==> config.mk <==
export PLATFORM = ihp-sg13g2
export DESIGN_NAME = uart_tx_ctrl
export DESIGN_NICKNAME = d
export VERILOG_FILES = /design/src/rtl/uart_tx_ctrl.sv
export SDC_FILE = /design/constraint.sdc
export NUM_CORES = 1
export LEC_CHECK = 0
export BUFFER_PORTS_ARGS = -buffer_cell sg13g2_buf_2
export CAP_MARGIN = 30
export CORE_MARGIN = 20
export CORE_UTILIZATION = 30
export DETAILED_ROUTE_END_ITERATION = 6
export GPL_ROUTABILITY_DRIVEN = 0
export SYNTH_ARGS = -nofsm -noshare
export SYNTH_HDL_FRONTEND = slang
export SYNTH_SLANG_ARGS = --single-unit
==> constraint.sdc <==
create_clock -name CLK -period 0.8 [get_ports CLK]
set_input_delay 0.12 -clock CLK [delete_from_list [all_inputs] [get_ports CLK]]
set_output_delay 0.12 -clock CLK [all_outputs]
set_load 0.02 [all_outputs]
==> src/rtl/uart_tx_ctrl.sv <==
// -----------------------------------------------------------------------------
// uart_tx_ctrl
//
// Frame sequencer for a UART transmitter. It accepts a byte plus parity
// settings, then drives the serial line through start bit, eight data bits
// (taken from an external LSB-first serializer), an optional parity bit and a
// single stop bit. A new request arriving during the stop bit chains straight
// into the next frame, so Busy never drops between back-to-back frames.
//
// Parameters:
//   DATA_WIDTH  data bits per frame (only 8 is supported)
//
// Ports:
//   CLK         system clock, rising-edge active
//   RST         asynchronous, active-low reset
//   P_Data      byte to transmit, sampled with Data_Valid
//   Data_Valid  single-cycle transmit request (honoured in IDLE or STOP only)
//   PAR_EN      1 = append a parity bit
//   PAR_TYP     0 = even parity, 1 = odd parity
//   ser_data    current data bit presented by the serializer
//   ser_done    serializer flag, high while the last data bit is presented
//   ser_en      serializer shift enable, high exactly while in DATA
//   TX_OUT      registered serial line, idles high
//   Busy        registered frame-in-progress flag
// -----------------------------------------------------------------------------
module uart_tx_ctrl #(
    parameter int DATA_WIDTH = 8
) (
    input  logic                  CLK,
    input  logic                  RST,
    input  logic [DATA_WIDTH-1:0] P_Data,
    input  logic                  Data_Valid,
    input  logic                  PAR_EN,
    input  logic                  PAR_TYP,
    input  logic                  ser_data,
    input  logic                  ser_done,
    output logic                  ser_en,
    output logic                  TX_OUT,
    output logic                  Busy
);

    typedef enum logic [2:0] {
        IDLE,
        START,
        DATA,
        PARITY,
        STOP
    } state_e;

    state_e                state_q, state_d;
    logic [DATA_WIDTH-1:0] data_q, data_d;
    logic                  parEn_q, parEn_d;
    logic                  parTyp_q, parTyp_d;
    logic                  tx_q, tx_d;
    logic                  busy_q, busy_d;

    logic                  accept;
    logic                  parityBit;

    // Requests are only honoured between frames or during the stop bit;
    // anything arriving earlier in a frame is silently dropped.
    assign accept = Data_Valid && ((state_q == IDLE) || (state_q == STOP));

    // Even parity makes the total count of ones even; odd flips that bit.
    assign parityBit = (^data_q) ^ parTyp_q;

    assign ser_en = (state_q == DATA);
    assign TX_OUT = tx_q;
    assign Busy   = busy_q;

    // Next-state decode plus the registered-output preload. TX_OUT and Busy
    // are computed from the current state and captured on the same edge, so
    // the line lags the state register by exactly one period.
    always_comb begin
        state_d  = state_q;
        data_d   = data_q;
        parEn_d  = parEn_q;
        parTyp_d = parTyp_q;
        tx_d     = 1'b1;
        busy_d   = (state_q != IDLE);

        case (state_q)
            IDLE: begin
                tx_d = 1'b1;
                if (accept) begin
                    state_d = START;
                end
            end
            START: begin
                tx_d    = 1'b0;
                state_d = DATA;
            end
            DATA: begin
                tx_d = ser_data;
                if (ser_done) begin
                    state_d = parEn_q ? PARITY : STOP;
                end
            end
            PARITY: begin
                tx_d    = parityBit;
                state_d = STOP;
            end
            STOP: begin
                tx_d    = 1'b1;
                state_d = accept ? START : IDLE;
            end
            default: begin
                tx_d    = 1'b1;
                state_d = IDLE;
            end
        endcase

        // Capture the frame settings at acceptance so later input changes
        // cannot corrupt the frame in flight.
        if (accept) begin
            data_d   = P_Data;
            parEn_d  = PAR_EN;
            parTyp_d = PAR_TYP;
        end
    end

    // State, latched frame settings and registered line outputs.
    always_ff @(posedge CLK or negedge RST) begin
        if (!RST) begin
            state_q  <= IDLE;
            data_q   <= '0;
            parEn_q  <= 1'b0;
            parTyp_q <= 1'b0;
            tx_q     <= 1'b1;
            busy_q   <= 1'b0;
        end else begin
            state_q  <= state_d;
            data_q   <= data_d;
            parEn_q  <= parEn_d;
            parTyp_q <= parTyp_d;
            tx_q     <= tx_d;
            busy_q   <= busy_d;
        end
    end

endmodule

# Word-level counts from Yosys, hierarchy flattened
# Index checks and enable logic that the tools add are counted.
[word_totals] ff_bits=15 in_bits=15 out_inout_bits=3 word_cells=25
[classes] eq_ne=6 muxes=6 n_bitwise=1 n_reduce_logical=6
[op_table] op="case mux 3 bit (5 select lines)" count=1
[op_table] op="two-way mux 3 bit" count=3
[op_table] op="XOR reduction 8 bit" count=1
[op_table] op="equality test 3 x 2 -> 1 bit, second input constant" count=2
[op_table] op="!= test 2 bit, second input constant" count=2
[op_table] op="equality test 3 x 1 -> 1 bit, second input constant" count=1
[op_table] op="equality test 3 bit, second input constant" count=1
[op_table] op="zero test 3 bit" count=1
[op_table] op="case mux 1 bit (3 select lines)" count=1
[op_table] op="nonzero test 3 bit" count=1
[op_table] op="AND reduction 2 bit" count=1
[op_table] op="logical AND 1 bit" count=1
[op_table] op="logical OR 1 bit" count=1
[op_table] op="two-way mux 1 bit" count=1
[op_table] op="bitwise XOR 1 bit" count=1

# Depth between registers and ports, before layout
[depth] ltp_word=5 depth_mapped=5 mapped_depth_nobuf=5

# Worst setup path after synthesis
# OpenSTA, ideal clock, no wires.
[synth_timing] kind="register to register" startpoint="register data_q[0]" endpoint="register tx_q, in the netlist TX_OUT" setup_time_ps=127 arrival_time_ps=737 required_time_ps=673 path_slack_ps=-63 path_stages_with_launch=6 n_path_buf=0 period_less_slack_ps=863 path_cell_list="dfrbpq_1 -> xnor2_1 -> xnor2_1 -> xnor2_1 -> mux2_1 -> nor3_2"
[synth_via] elab_chain_cells=3
[synth_rtl] item="start: declaration" line_no="51" source="logic [DATA_WIDTH-1:0] data_q, data_d;"
[synth_rtl] item="start signal: assignment" line_no="133" source="data_q <= data_d;"
[synth_rtl] item="XOR reduction 8 bit" line_no="65" source="assign parityBit = (^data_q) ^ parTyp_q;"
[synth_rtl] item="bitwise XOR 1 bit" line_no="65"
[synth_rtl] item="case mux 1 bit (3 select lines)" line_no="82" source="case (state_q)"
[synth_rtl] item="end signal: assignment" line_no="136" source="tx_q <= tx_d;"
[synth_rtl] item="end: declaration" line_no="54" source="logic tx_q, tx_d;"
# No other way between the ends.
# A chain may end at the register's enable or synchronous reset.

# Worst setup path after layout
[layout_timing] startpoint="register parTyp_q" endpoint="register tx_q, in the netlist TX_OUT"
[layout_via] elab_chain_cells=2
[layout_rtl] item="start: declaration" line_no="53" source="logic parTyp_q, parTyp_d;"
[layout_rtl] item="start signal: assignment" line_no="135" source="parTyp_q <= parTyp_d;"
[layout_rtl] item="bitwise XOR 1 bit" line_no="65"
[layout_rtl] item="case mux 1 bit (3 select lines)" line_no="82"
# No other way between the ends.

==> results.sh <==
export IMPL_status="finished, violations left"
export IMPL_violations="negative setup slack"
export IMPL_die_area_sq_um=10830
export IMPL_worst_slack_ns=-0.07408
export IMPL_dr_wl_metal4_microns=44
export IMPL_hold_viol_final=0
export IMPL_metal2_length_microns=1049
export IMPL_final_setup_viol_count=1
export IMPL_clock_skew_final_ns=0.003728
export IMPL_hold_ws_ns=0.09715
export IMPL_grt_antenna_before_repair=0
export IMPL_grt_usage_pct=2.934
export IMPL_cp_cell_sequence="xnor2_1 > xnor2_1 > xnor2_1 > mux2_1 > nor3_2"
export IMPL_dr_pass1_iters=3
export IMPL_syn_nets=73
export IMPL_via_count=473
export IMPL_synth_xor_area_share_pct=8.247
export IMPL_grt_pass1_wl_microns=3168
export IMPL_drt_iter0_markers=10
export IMPL_fin_nets=107
export IMPL_whs_path_depth=3
export IMPL_die_h_microns=104.1
export IMPL_syn_avg_cell_area_sq_um=21.24
export IMPL_r2r_start="parTyp_q$_DFFE_PN0P_"
export IMPL_ys_flop_type="dfrbpq_1"
export IMPL_synthCells=58
export IMPL_portBuffers=17
export IMPL_htree_levels=2
export IMPL_seq_area_frac_synth_pct=59.65
export IMPL_dp_slack_ns=-0.08204
export IMPL_synth_simple_area_share_pct=9.426
export IMPL_reg2reg_to="TX_OUT$_DFF_PN1_"
export IMPL_period_share_pct=109.3
export IMPL_synth_most_common_cell="dfrbpq_1"
export IMPL_synth_warnings=1
export IMPL_cts_inserted_buffers=5
export IMPL_cp_startpoint="parTyp_q$_DFFE_PN0P_"
export IMPL_critical_path_max_fanout=2
export IMPL_min_path_type="input pin to flop"
export IMPL_path_class="flop to flop"
export IMPL_ys_seq_elements=15
export IMPL_synth_compound_area_share_pct=4.418
export IMPL_hpwl_microns=1604
export IMPL_cts_root_buf="buf_2"
export IMPL_final_area_sq_um=1597
export IMPL_synthesis_area_sq_um=1232
export IMPL_cts_sinks=15
export IMPL_synth_largest_area_cell="dfrbpq_1"
export IMPL_fanout_violations=0
export IMPL_gr_total_overflow=0
export IMPL_die_width_microns=104.1
export IMPL_start_kind="flop"
export IMPL_cap_violations=0
export IMPL_rr_worst_depth=5
export IMPL_ctsLongestPathBuffers=2
export IMPL_yosys_top_cells_area="dfrbpq_1 (60%), mux2_1 (13%), xnor2_1 (8.2%)"
export IMPL_synthMuxAreaShare_pct=14.87
export IMPL_period_minus_slack_ns=0.8741
export IMPL_insertion_delay_ns=0.18
export IMPL_slowest_delay_ns=0.20
export IMPL_rows=16
export IMPL_drc_errors=0
export IMPL_peakVddDrop_uv=14620
export IMPL_num_tap_cells=0
export IMPL_post_dp_cell_area_sq_um=1461
export IMPL_drive_gt1_share_pct=40.66
export IMPL_synth_comb_area_leader="multiplexers"
export IMPL_worst_ep_arrival_time_ns=0.93
export IMPL_ant_nets=0
export IMPL_worstSetupEndpointType="flop"
export IMPL_rsz0062_at_grt="yes"
export IMPL_viasPerCell=5.198
export IMPL_metal3_length_microns=983
export IMPL_crit_required_ns=0.86
export IMPL_cpMostUsedCell="xnor2_1"
export IMPL_ys_top_cells_by_count="dfrbpq_1 (15), mux2_1 (9), xnor2_1 (7), inv_1 (6), a21oi_1 (4)"
export IMPL_r2r_slack_ns=-0.07
export IMPL_max_freq_mhz=1144
export IMPL_power_density_nw_per_um2=1930
export IMPL_totalWireLength_microns=2076
export IMPL_hold_end="parEn_q$_DFFE_PN0P_"
export IMPL_grt_pass1_vias=533
export IMPL_leakage_nw=149.6
export IMPL_drv_slew=0
export IMPL_synth_cell_types=15
export IMPL_fp_coreArea_sq_um=3861
export IMPL_wl_per_cell_microns=22.81
export IMPL_setup_tns_final_ns=-0.07408
export IMPL_slew_headroom_pct=94.68
export IMPL_grt_max_degree=9
export IMPL_clk_pin_slew_worst_paths_ns=0.05
export IMPL_initial_utilization_pct=31.91
export IMPL_worstMarginPinSlew_ns=0.1334
export IMPL_netlist_area_leader_share_pct=59.65
export IMPL_antenna_cells=0
export IMPL_holdCritStartpoint="PAR_EN"
export IMPL_pin_count=18
export IMPL_synthToLayoutAreaGrowth_pct=29.60
export IMPL_cts_tree="done"
export IMPL_slowest_stage="dfrbpq_2"
-- repair_timing --
action	CTS	global route
resized for setup	6	8
setup buffers	1	2
hold buffers	0	0
setup endpoints to repair	3	11
pin swaps	2	2
-- kinds of logic (layout without fill, tap and decap cells) --
logic type,after synthesis,count (layout)
mux,10,10
flops,15,15
compound gates,6,6
buf+inv,7,40
simple gates,13,13
xor+xnor,7,7
-- routing by layer --
metal / vias to the layer above / part of all wire, % / global-route usage (%)
Metal1: 270 / - / -
Metal2: 193 / 51 / 6.694
Metal3: 10 / 47 / 5.214
Metal4: 0 / 2.1 / 0
Metal5: - / 0 / 0
-- layout make-up --
| type | instances | area, sq um |
|---|---|---|
| sequential | 15 | 747.5 |
| inverter | 6 | 32.66 |
| clock buffer | 5 | 45.36 |
| clock inverter | 1 | 5.443 |
| timing repair buffer | 28 | 299.4 |
| fill | 249 | 2264 |
| multi-input combinational | 36 | 466.3 |
-- worst max-delay path, delay by kind of cell, from the launching register on --
kind | cells | cell delay (ns)
xor gates and xnor gates | 3 | 0.32
DFF | 1 | 0.20
muxes | 1 | 0.18
and+or+nand+nor | 1 | 0.06
-- stage by stage --
| step | utilization [%] | cells | total power, mW |
|---|---|---|---|
| finish | 41.35 | 91 | 3.082 |
| global route | 41.35 | 91 | 3.252 |
| CTS | 39.61 | 89 | 2.987 |
| detailed placement | 37.83 | 82 | 2.662 |
| global placement | 37.83 | 82 | 2.633 |
| floorplan | - | 58 | 2.401 |
-- state kept, by name (all words and copies together) (netlist names) --
register / cells
data_q: 8
parTyp_q: 1
Busy: 1
TX_OUT: 1
state_q: 3
parEn_q: 1
-- worst max path at each step --
stage	to	slack, ns
3_5_place_dp	TX_OUT$_DFF_PN1_	-0.08
3_3_place_gp	TX_OUT$_DFF_PN1_	-0.07
2_1_floorplan	TX_OUT$_DFF_PN1_	-0.04
6_report	TX_OUT$_DFF_PN1_	-0.07
4_1_cts	TX_OUT$_DFF_PN1_	-0.08
5_1_grt	TX_OUT$_DFF_PN1_	-0.11
-- report_power, final --
part,total [mW],switching [mW],internal (mW)
clock network,0.291,0.163,0.127
logic,1.12,0.417,0.701
registers,1.67,0.145,1.53
total,3.08,0.725,2.36
-- cells in the final DEF (no fill, tap or decap) --
| cell | count |
|---|---|
| nor2_2 | 1 |
| nand2_1 | 3 |
| buf_8 | 4 |
| o21ai_1 | 2 |
| nor2b_1 | 2 |
| nor2_1 | 2 |
| and2_1 | 1 |
| dfrbpq_1 | 8 |
| dfrbpq_2 | 7 |
| nor3_1 | 1 |
| nor3_2 | 2 |
| nand4_1 | 1 |
| a21oi_1 | 4 |
| xnor2_1 | 7 |
| mux2_2 | 1 |
| mux2_1 | 9 |
| buf_1 | 7 |
| buf_2 | 22 |
| inv_1 | 7 |
(Power assumes the default switching activity.)
